===== config.mk =====
export PLATFORM = asap7
export DESIGN_NAME = up_counter
export DESIGN_NICKNAME = d
export VERILOG_FILES = /design/src/rtl/up_counter.sv
export SDC_FILE = /design/constraint.sdc
export NUM_CORES = 1
export LEC_CHECK = 0
export BUFFER_PORTS_ARGS = -buffer_cell BUFx4_ASAP7_75t_R
export CAP_MARGIN = 20
export CORE_AREA = 1.2 1.2 5.3 5.5
export CORNER = WC
export DETAILED_ROUTE_END_ITERATION = 6
export DIE_AREA = 0 0 6.5 6.7
export PLACE_DENSITY = 0.39
export SLEW_MARGIN = 5
export SYNTH_ARGS = -nofsm -noshare
export SYNTH_HDL_FRONTEND = slang
export SYNTH_SLANG_ARGS = --single-unit

===== constraint.sdc =====
# times in ps, capacitances in fF
create_clock -name clk -period 350 [get_ports clk]
set_input_delay 70 -clock clk [delete_from_list [all_inputs] [get_ports clk]]
set_output_delay 70 -clock clk [all_outputs]
set_load 5 [all_outputs]

===== src/rtl/up_counter.sv =====
// up_counter: modulo up-counter with terminal-count tick.
//
// Counts 0..MAX in steps of 1 while enable is high, wraps to 0 after MAX,
// and holds while enable is low. Reset is synchronous and active-high.
//
// Parameters:
//   COUNT_BITS - width of the count register (>= 1)
//   MAX        - terminal count, 1 <= MAX <= 2^COUNT_BITS - 1
//
// Ports:
//   clk      in   single clock, rising edge
//   reset    in   synchronous active-high reset, clears count
//   enable   in   count-advance qualifier
//   count    out  registered counter value
//   max_tick out  terminal-count indicator
//
// Build option:
//   UP_COUNTER_GATED_TICK_EN - when defined, max_tick = (count == MAX) && enable,
//   so the tick fires only in the cycle where the wrap actually happens.
//   When undefined, max_tick = (count == MAX) regardless of enable.

module up_counter #(
  parameter int unsigned COUNT_BITS = 3,
  parameter int unsigned MAX        = 5
) (
  input  logic                  clk,
  input  logic                  reset,
  input  logic                  enable,
  output logic [COUNT_BITS-1:0] count,
  output logic                  max_tick
);

  // Reject parameter sets where MAX is zero or does not fit in the register.
  // The shift form avoids overflowing 2**COUNT_BITS for wide counters.
  if ((COUNT_BITS < 1) || (MAX < 1) || ((MAX >> COUNT_BITS) != 0)) begin : g_bad_params
    $error("up_counter: illegal parameters COUNT_BITS=%0d MAX=%0d", COUNT_BITS, MAX);
  end

  localparam logic [COUNT_BITS-1:0] MaxCount = COUNT_BITS'(MAX);
  localparam logic [COUNT_BITS-1:0] OneCount = COUNT_BITS'(1);

  logic [COUNT_BITS-1:0] count_q, count_d;
  logic                  at_max;

  assign at_max = (count_q == MaxCount);

  // An out-of-range value (only reachable by deposit) is never equal to MAX,
  // so it keeps incrementing and wraps naturally at 2^COUNT_BITS.
  always_comb begin
    count_d = count_q;
    if (enable) begin
      count_d = at_max ? '0 : count_q + OneCount;
    end
  end

  always_ff @(posedge clk) begin
    if (reset) begin
      count_q <= '0;
    end else begin
      count_q <= count_d;
    end
  end

  assign count = count_q;

`ifdef UP_COUNTER_GATED_TICK_EN
  assign max_tick = at_max && enable;
`else
  assign max_tick = at_max;
`endif

endmodule


==> flow_metrics.tcl, run 1 <==
set metrics [dict create \
    status "finished, final reports clean" \
    ir_drop_v 0.001096 \
    cts_max_path_buffers 2 \
    cts_setup_buffers 0 \
    worst_pin_slew_ps 85.71 \
    swShare 0.2598 \
    grt_use_total 0.01605 \
    combPwrFrac 0.184 \
    diodes 0 \
    synth_flop_cell "DFFHQNx1" \
    synth_most_common_cell "DFFHQNx1" \
    powerDensity_nw_per_um2 7013 \
    syn_area_per_cell_um2 0.1339 \
    clockRootBuffer "BUFx2" \
    die-area_um2 43.55 \
    cts_resized 0 \
    maxCapViolCount 0 \
    clk-insertion-delay-late_ps 49 \
    worst_clock_skew_ps 1.906 \
    min_period_ps 324.0 \
    synthCells 16 \
    ant_nets 0 \
    clk_pin_slew_worst_paths_ps 14 \
    synth.area.top_cells "DFFHQNx1 41%, AOI21x1 11%, AND4x1 9.5%, OA21x2 9.5%, XNOR2x2 7.5%" \
    ys_top_cells_by_count "3 x DFFHQNx1, 2 x AND4x1, 2 x AOI21x1, 2 x OA21x2" \
    worstPathRequired_ps 280 \
    cts_tree "built" \
    critPathLaunchType "register" \
    hold_path.class "input pin to register" \
    dr_total_vias 187 \
    largest_reg_flops 3 \
    setup_viol 0 \
    yosysWarnings 1 \
    synth_compound_area_frac 0.2041 \
    synthAdderAreaFrac 0 \
    cts_hold_buf 0 \
    yosysTopAreaCellShare 0.4082 \
    fin_util 0.2391 \
    via_per_inst 3.339 \
    pwr-share-clk 0.464 \
    power_switching_mw 0.007146 \
    grtUsagem3 0.02210 \
    p_leak_nw 51.87 \
    p_total_mw 0.02750 \
    grt_overflow 0 \
    synth_cell_type_count 11 \
    rsz0062_at_grt "no" \
    synthSimpleGateAreaFrac 0.1769 \
    final-hold-violation-count 0 \
    dp_hpwl_um 34.20 \
    area.growth.synth_to_final_pct 83.02 \
    hold_slack_ps 69.45 \
    core_um2 16.40 \
    crit_path_end_kind "output port" \
    post-route-period-util 0.9258 \
    tns_ps 0 \
    drc_errors 0 \
    portBuffers 6 \
    critPathKind "register to output port" \
    post_drt_wl_per_cell_um 0.7679 \
    drt_iter0_markers 0 \
    grt_pass1_vias 187 \
    slew-limit-headroom 0.7322 \
    m4_usage 0.01552 \
    start_util 0.1307 \
    grt_max_degree 7 \
    grt_pass1_wl_um 72 \
    die_w_um 6.500 \
    busiest_layer "M2" \
    ys_seq_elements 3 \
    place_congestion 0.4452 \
    wl_um 43 \
    syn-cell-area_um2 2.143 \
    io_pins 7 \
    worst_ep_arrival_time_ps 254 \
    async_reset_ff_frac 0 \
    fmax_mhz 3086 \
    die_h_um 6.700 \
    synth_xor_area_frac 0.07483 \
    cts.sinks 3 \
    gr-usage-m2 0.02899 \
    synth_comb_area_leader "compound AO/OA/AOI/OAI gates" \
    maxSlewViolCount 0 \
    pwr-share-seq 0.352 \
    p_int_mw 0.02031 \
    synth_top_cell_by_area "DFFHQNx1" \
    path_max_fanout 6 \
    layout.nets 30 \
    ys_seq_area_frac 0.4082 \
    htreeDepth 1 \
    drive_gt1_frac 0.6538 \
    fp-row-count 15 \
    numCtsBuffers 3 \
    firstDrtPassIters 1 \
    synth_nets 19 \
]
## worst paths after layout
| kind | start | end | slack (ps) | cells past startpoint |
|---|---|---|---|---|
| worst min-delay path | reset | count[2] | 69 | 3 |
| worst min register to register | count[2] | count[2] | 124 | 2 |
| worst max register to register | count[0] | count[1] | 127 | 3 |
| worst max-delay path | count[0] | max_tick | 26 | 3 |
## through the flow
| stage | area (µm²) | instances | setup slack [ps] |
|---|---|---|---|
| final | 3.922 | 56 | 25.99 |
| after CTS | 3.922 | 56 | 23.66 |
| after floorplan | 2.143 | 16 | 73.44 |
| after global routing | 3.922 | 56 | 15.19 |
| after global placement | 3.630 | 52 | 80.98 |
| after detailed placement | 3.630 | 52 | 79.85 |
## final cells by class
| type | count | area (µm²) |
|---|---|---|
| inverters | 4 | 0.2916 |
| multi-input cells | 9 | 0.9769 |
| clock buffers | 4 | 0.2916 |
| fillers | 82 | 12.48 |
| well taps | 30 | 0.8748 |
| flip-flops and latches | 3 | 0.8748 |
| repair buffers | 6 | 0.6124 |
## routing by layer
metal	wire (µm)	vias up
M7	0	-
M6	0	0
M5	2	0
M4	6	4
M3	17	17
M2	17	94
M1	-	72
## power by group through the flow
stage,logic [mW],clock network [mW],registers [mW]
floorplan,0.00332,0,0.00980
global placement,0.00510,0,0.00982
detailed placement,0.00511,0,0.00984
CTS,0.00514,0.0132,0.00966
global route,0.00536,0.0138,0.00970
finish,0.00507,0.0128,0.00967
## cells by family after synthesis
kind of cell,after synthesis
XOR/XNOR,1
AND/OR/NAND/NOR,4
AO/OA/AOI/OAI,4
flip-flops,3
buffers and inverters,4
## worst max-delay path: stages (launching register included)
cell,delay [ps]
DFFHQNx1,98
INVx5,24
AND3x1,38
BUFx4,43
## layout by cell type (no fill, tap or decap)
master / Yosys / final
BUFx4: 0 / 6
BUFx2: 0 / 4
DFFHQNx1: 3 / 3
AND4x1: 2 / 2
AOI21x1: 2 / 2
OA21x2: 2 / 2
INVx2: 1 / 1
INVx4: 1 / 1
INVx5: 1 / 1
AND3x1: 1 / 1
INVx1: 1 / 1
XNOR2x2: 1 / 1
AND2x2: 1 / 1
(Power assumes the default switching activity.)
==> run 2: changes to the inputs <==
Settings changed: CTS_BUF_LIST set to BUFx16f_ASAP7_75t_R, GPL_ROUTABILITY_DRIVEN set to 0.
==> run 2 against run 1 <==
  * Clock power grew to 4.3 times the previous value
  * Sequential power hardly changed
  * Critical path depth did not move
  * Clock-buffer cell count down 1
==> flow_metrics.tcl, run 2 (synthesized netlist as in run 1, its figures left out) <==
set metrics [dict create \
    clockRootBuffer "BUFx16f" \
    grt_pass1_wl_um 76 \
    die-area_um2 43.55 \
    io_pins 7 \
    cp.depth 3 \
    crit_path_end_kind "output port" \
    tns_ps 0 \
    clk-insertion-delay-late_ps 47 \
    numCtsBuffers 3 \
    grt_pass1_vias 193 \
    dp_hpwl_um 34.20 \
    crit_buf_inv 2 \
    critPathMaxStageDelay_ps 97 \
    firstDrtPassIters 1 \
    cts_setup_buffers 0 \
    largest_reg_flops 3 \
    portBuffers 6 \
    final_common_cell "BUFx4" \
    fmax_mhz 3130 \
    post-route-period-util 0.9129 \
    powerDensity_nw_per_um2 14930 \
    crit_slowest_cell "DFFHQNx1" \
    worst_pin_slew_ps 83.39 \
    critPathKind "register to output port" \
    critPathLaunchType "register" \
    drt_iter0_markers 0 \
    grt_use_total 0.01793 \
    area.growth.synth_to_final_pct 116.4 \
    cts.sinks 3 \
    core_um2 16.40 \
    worstPathRequired_ps 280 \
    wl_um 43 \
    fp-row-count 15 \
    cts_max_path_buffers 2 \
    htreeDepth 1 \
    status "finished, final reports clean" \
    worst_clock_skew_ps 0.7878 \
    ant_nets 0 \
    p_leak_nw 69.67 \
    cts_tree "built" \
    maxCapViolCount 0 \
    path_max_fanout 6 \
    post_drt_wl_per_cell_um 0.7679 \
    final_cell_mix "6 x BUFx4, 3 x BUFx16f, 3 x DFFHQNx1" \
    die_w_um 6.500 \
    ir_drop_v 0.002902 \
    setup_viol 0 \
    cts_hold_buf 0 \
    grt_overflow 0 \
    dr_total_vias 185 \
    die_h_um 6.700 \
    hold_path.class "input pin to register" \
    via_per_inst 3.304 \
    rsz0062_at_grt "no" \
    final-hold-violation-count 0 \
    clk_pin_slew_worst_paths_ps 9 \
    drc_errors 0 \
    diodes 0 \
    min_period_ps 319.5 \
    maxSlewViolCount 0 \
    grt_max_degree 7 \
    r2r_cells 3 \
    hold_slack_ps 73.60 \
    cp_top_family "flip-flops" \
    path_cells "INVx5, AND3x1, BUFx4" \
    slew-limit-headroom 0.7394 \
    drive_gt1_frac 0.6154 \
    hold_path_depth 3 \
    cts_resized 0 \
    worst_ep_arrival_time_ps 250 \
    layout.nets 30 \
    start_util 0.1307 \
]
==> run 2: cell types whose count changed in the layout (fill, tap and decap cells not counted) <==
cell     change
INVx1        +1
BUFx2        -4
BUFx16f      +3
==> run 2: path summary, 6_finish.rpt <==
check / end / slack [ps] / from
hold / removal: count[1] / 74 / reset
setup reg to reg: count[1] / 129 / count[0]
hold reg to reg: count[2] / 125 / count[2]
setup / recovery: max_tick / 30 / count[0]
==> run 2: worst register-to-register path: cells and delay by family, from the launching register on <==
family	cells	stage delay, ps
flip-flops	1	97
AND/OR/NAND/NOR	1	48
buffers and inverters	1	25
AO/OA/AOI/OAI	1	33
==> run 2: metrics by stage <==
step           std cells  area (µm²)  power, mW    util  setup WS, ps
2_1_floorplan         16       2.143    0.01312       -         73.44
5_1_grt               56       4.636    0.07107  0.2827         22.86
3_5_place_dp          52       3.630    0.01496  0.2213         79.85
6_report              56       4.636    0.06920  0.2827         30.48
3_3_place_gp          52       3.630    0.01492  0.2213         80.98
4_1_cts               56       4.636    0.06989  0.2827         29.40
==> run 2: layout make-up <==
cell class / count / area, µm²
Timing Repair Buffer: 6 / 0.6124
Fill cell: 79 / 11.77
Tap cell: 30 / 0.8748
Inverter: 4 / 0.2916
Clock inverter: 1 / 0.04374
Clock buffer: 3 / 0.9623
Sequential cell: 3 / 0.8748
Multi-Input combinational cell: 9 / 0.9769
==> run 2: report_power, final <==
part | switching [mW] | internal, mW | leakage (nW)
sequential | 0.000815 | 0.00888 | 8.05
combinational | 0.00241 | 0.00261 | 40.1
clock | 0.00798 | 0.0464 | 21.6
==> run 2: per-layer routing <==
layer / share of wire / wire length [µm] / vias up / GRT usage
M6: 0 / 0 / 0 / 0
M7: 0 / 0 / - / 0
M3: 0.37 / 16 / 17 / 0.02287
M4: 0.16 / 7 / 7 / 0.01843
M2: 0.40 / 17 / 89 / 0.02984
M5: 0.070 / 3 / 0 / 0.02160
M1: - / - / 72 / -
==> run 3: changes to the inputs <==
Settings changed: PLACE_DENSITY 0.39 to 0.4.
Clock period 350 ps to 270 ps, I/O delays scaled along.
==> run 3 against run 2 <==
  * Worst setup slack got worse by 48 ps
  * Sequential share of layout area fell by 2.3 points
  * Clock power up 30%
  * Critical path depth unchanged
  * Clock skew is 0.14 ps higher
  * Flip-flop and latch count did not move
  * Critical path type unchanged
  * Register-to-register slack got worse by 110 ps
  * Clock-buffer cell count stayed put
  * Largest cell class is now non-clock buffers
  * The run now ends with negative setup slack unresolved
==> flow_metrics.tcl, run 3 (synthesized netlist as in run 1, its figures left out) <==
set metrics [dict create \
    status "finished with violations" \
    violations "negative setup slack" \
    core_um2 16.40 \
    cts_max_path_buffers 2 \
    dr_total_vias 203 \
    grt_pass1_vias 206 \
    via_per_inst 3.222 \
    clockRootBuffer "BUFx16f" \
    die_w_um 6.500 \
    dp_hpwl_um 33.20 \
    final_cell_mix "5 x BUFx2, 3 x BUFx16f, 3 x DFFHQNx1, 3 x BUFx4" \
    p_total_mw 0.09239 \
    rsz0062_at_grt "yes" \
    io_pins 7 \
    layout.nets 37 \
    clk-insertion-delay-late_ps 46 \
    start_util 0.1307 \
    p_leak_nw 84.14 \
    cts_hold_buf 0 \
    place_area_um2 3.703 \
    setup_viol 2 \
    critPathKind "register to output port" \
    ir_drop_v 0.005774 \
    post_drt_wl_per_cell_um 0.7460 \
    grt_use_total 0.01707 \
    largest_reg_flops 3 \
    maxSlewViolCount 0 \
    fmax_mhz 3483 \
    drive_gt1_frac 0.6970 \
    portBuffers 6 \
    fillers 84 \
    die_h_um 6.700 \
    final_common_cell "BUFx2" \
    cts.sinks 3 \
    r2r_cells 4 \
    crit_start "count[0]" \
    clk_pin_slew_worst_paths_ps 9 \
    numCtsBuffers 3 \
    firstDrtPassIters 1 \
    busiest_layer "M2" \
    drt_iter0_markers 0 \
    grt_pass1_wl_um 79 \
    wl_um 47 \
    setup_slack_ps -17.09 \
    min_period_ps 287.1 \
    crit_slowest_cell "DFFHQNx1" \
    fp-row-count 15 \
    worst_pin_slew_ps 66.17 \
    hold_path.class "input pin to register" \
    powerDensity_nw_per_um2 17500 \
    path_cells "INVx5, AND3x1, BUFx6f" \
    die-area_um2 43.55 \
    crit_path_end_kind "output port" \
    worstPathRequired_ps 216 \
    numPlacedInstances 53 \
    design_area_um2 5.278 \
    htreeDepth 1 \
    worst_ep_arrival_time_ps 233 \
    multiInputGateArea_um2 0.9769 \
    maxCapViolCount 0 \
    reg2reg_to "count[0]" \
    grtUsagem3 0.01829 \
    diodes 0 \
    regArea_um2 0.8748 \
    grt_max_degree 6 \
    final-hold-violation-count 0 \
    gr-usage-m2 0.03319 \
    grt_overflow 0 \
    dp_slack_ps 14.98 \
    hold_slack_ps 56.97 \
    path_max_fanout 3 \
    area.growth.synth_to_final_pct 146.3 \
    post-route-period-util 1.063 \
    m4_usage 0.02134 \
    critPathLaunchType "register" \
    drc_errors 0 \
    cts_tree "built" \
    slew-limit-headroom 0.7932 \
    worst_clock_skew_ps 0.9256 \
    timing.rr.start "count[0]" \
    final_cells 63 \
    critPathMaxStageDelay_ps 95 \
    ant_nets 0 \
    crit_end "max_tick" \
    r2r_slack_ps 15 \
]
==> run 3: changes by cell type in the layout (fill, tap and decap cells not counted), sizes merged <==
| cell | before | now |
|---|---|---|
| BUF | 9 | 16 |
==> run 3: timing repair <==
item,in CTS,in global routing
pin swaps,1,0
setup endpoints to repair,3,3
endpoints found under the hold margin,0,0
resized for setup,4,1
setup buffers,5,1
==> run 3: worst min path at each step <==
stage / slack (ps) / cells after the start / endpoint / from
after floorplan: 72 / 2 / count[1] / reset
after global placement: 108 / 3 / count[1] / reset
after detailed placement: 107 / 3 / count[1] / reset
after CTS: 57 / 3 / count[1] / reset
after global routing: 59 / 3 / count[1] / reset
final: 57 / 3 / count[1] / reset
==> run 3: report_power, final <==
group | internal (mW) | total (mW) | leakage [nW] | switching (mW)
logic | 0.00543 | 0.00974 | 54.5 | 0.00425
registers | 0.0115 | 0.0122 | 8.05 | 0.000646
clock network | 0.0602 | 0.0705 | 21.6 | 0.0103
==> run 3: routing by layer <==
metal,wire (µm),up-vias,share of wire
M2,21,101,0.45
M1,-,86,-
M4,8,2,0.17
M5,2,0,0.043
M6,0,0,0
M7,0,-,0
M3,15,14,0.32
==> run 3: worst max-delay path: cells and delay by family (launching register included) <==
family	cells	cell delay (ps)
buffers and inverters	2	49
DFF	1	95
and+or+nand+nor	1	41
==> run 3: layout make-up <==
| type | instances | area share |
|---|---|---|
| Timing Repair Buffer | 13 | 0.2376 |
| Multi-Input combinational cell | 9 | 0.1851 |
| Clock buffer | 3 | 0.1823 |
| Sequential cell | 3 | 0.1657 |
| Tap cell | 30 | 0.1657 |
| Inverter | 4 | 0.05525 |
| Clock inverter | 1 | 0.008287 |
==> run 3: metrics by stage <==
stage / TNS (ps) / utilization
after global routing: -33.51 / 0.3218
after global placement: 0 / 0.2258
after CTS: -18.93 / 0.3164
after detailed placement: 0 / 0.2258
final: -19.55 / 0.3218
after floorplan: 0 / -
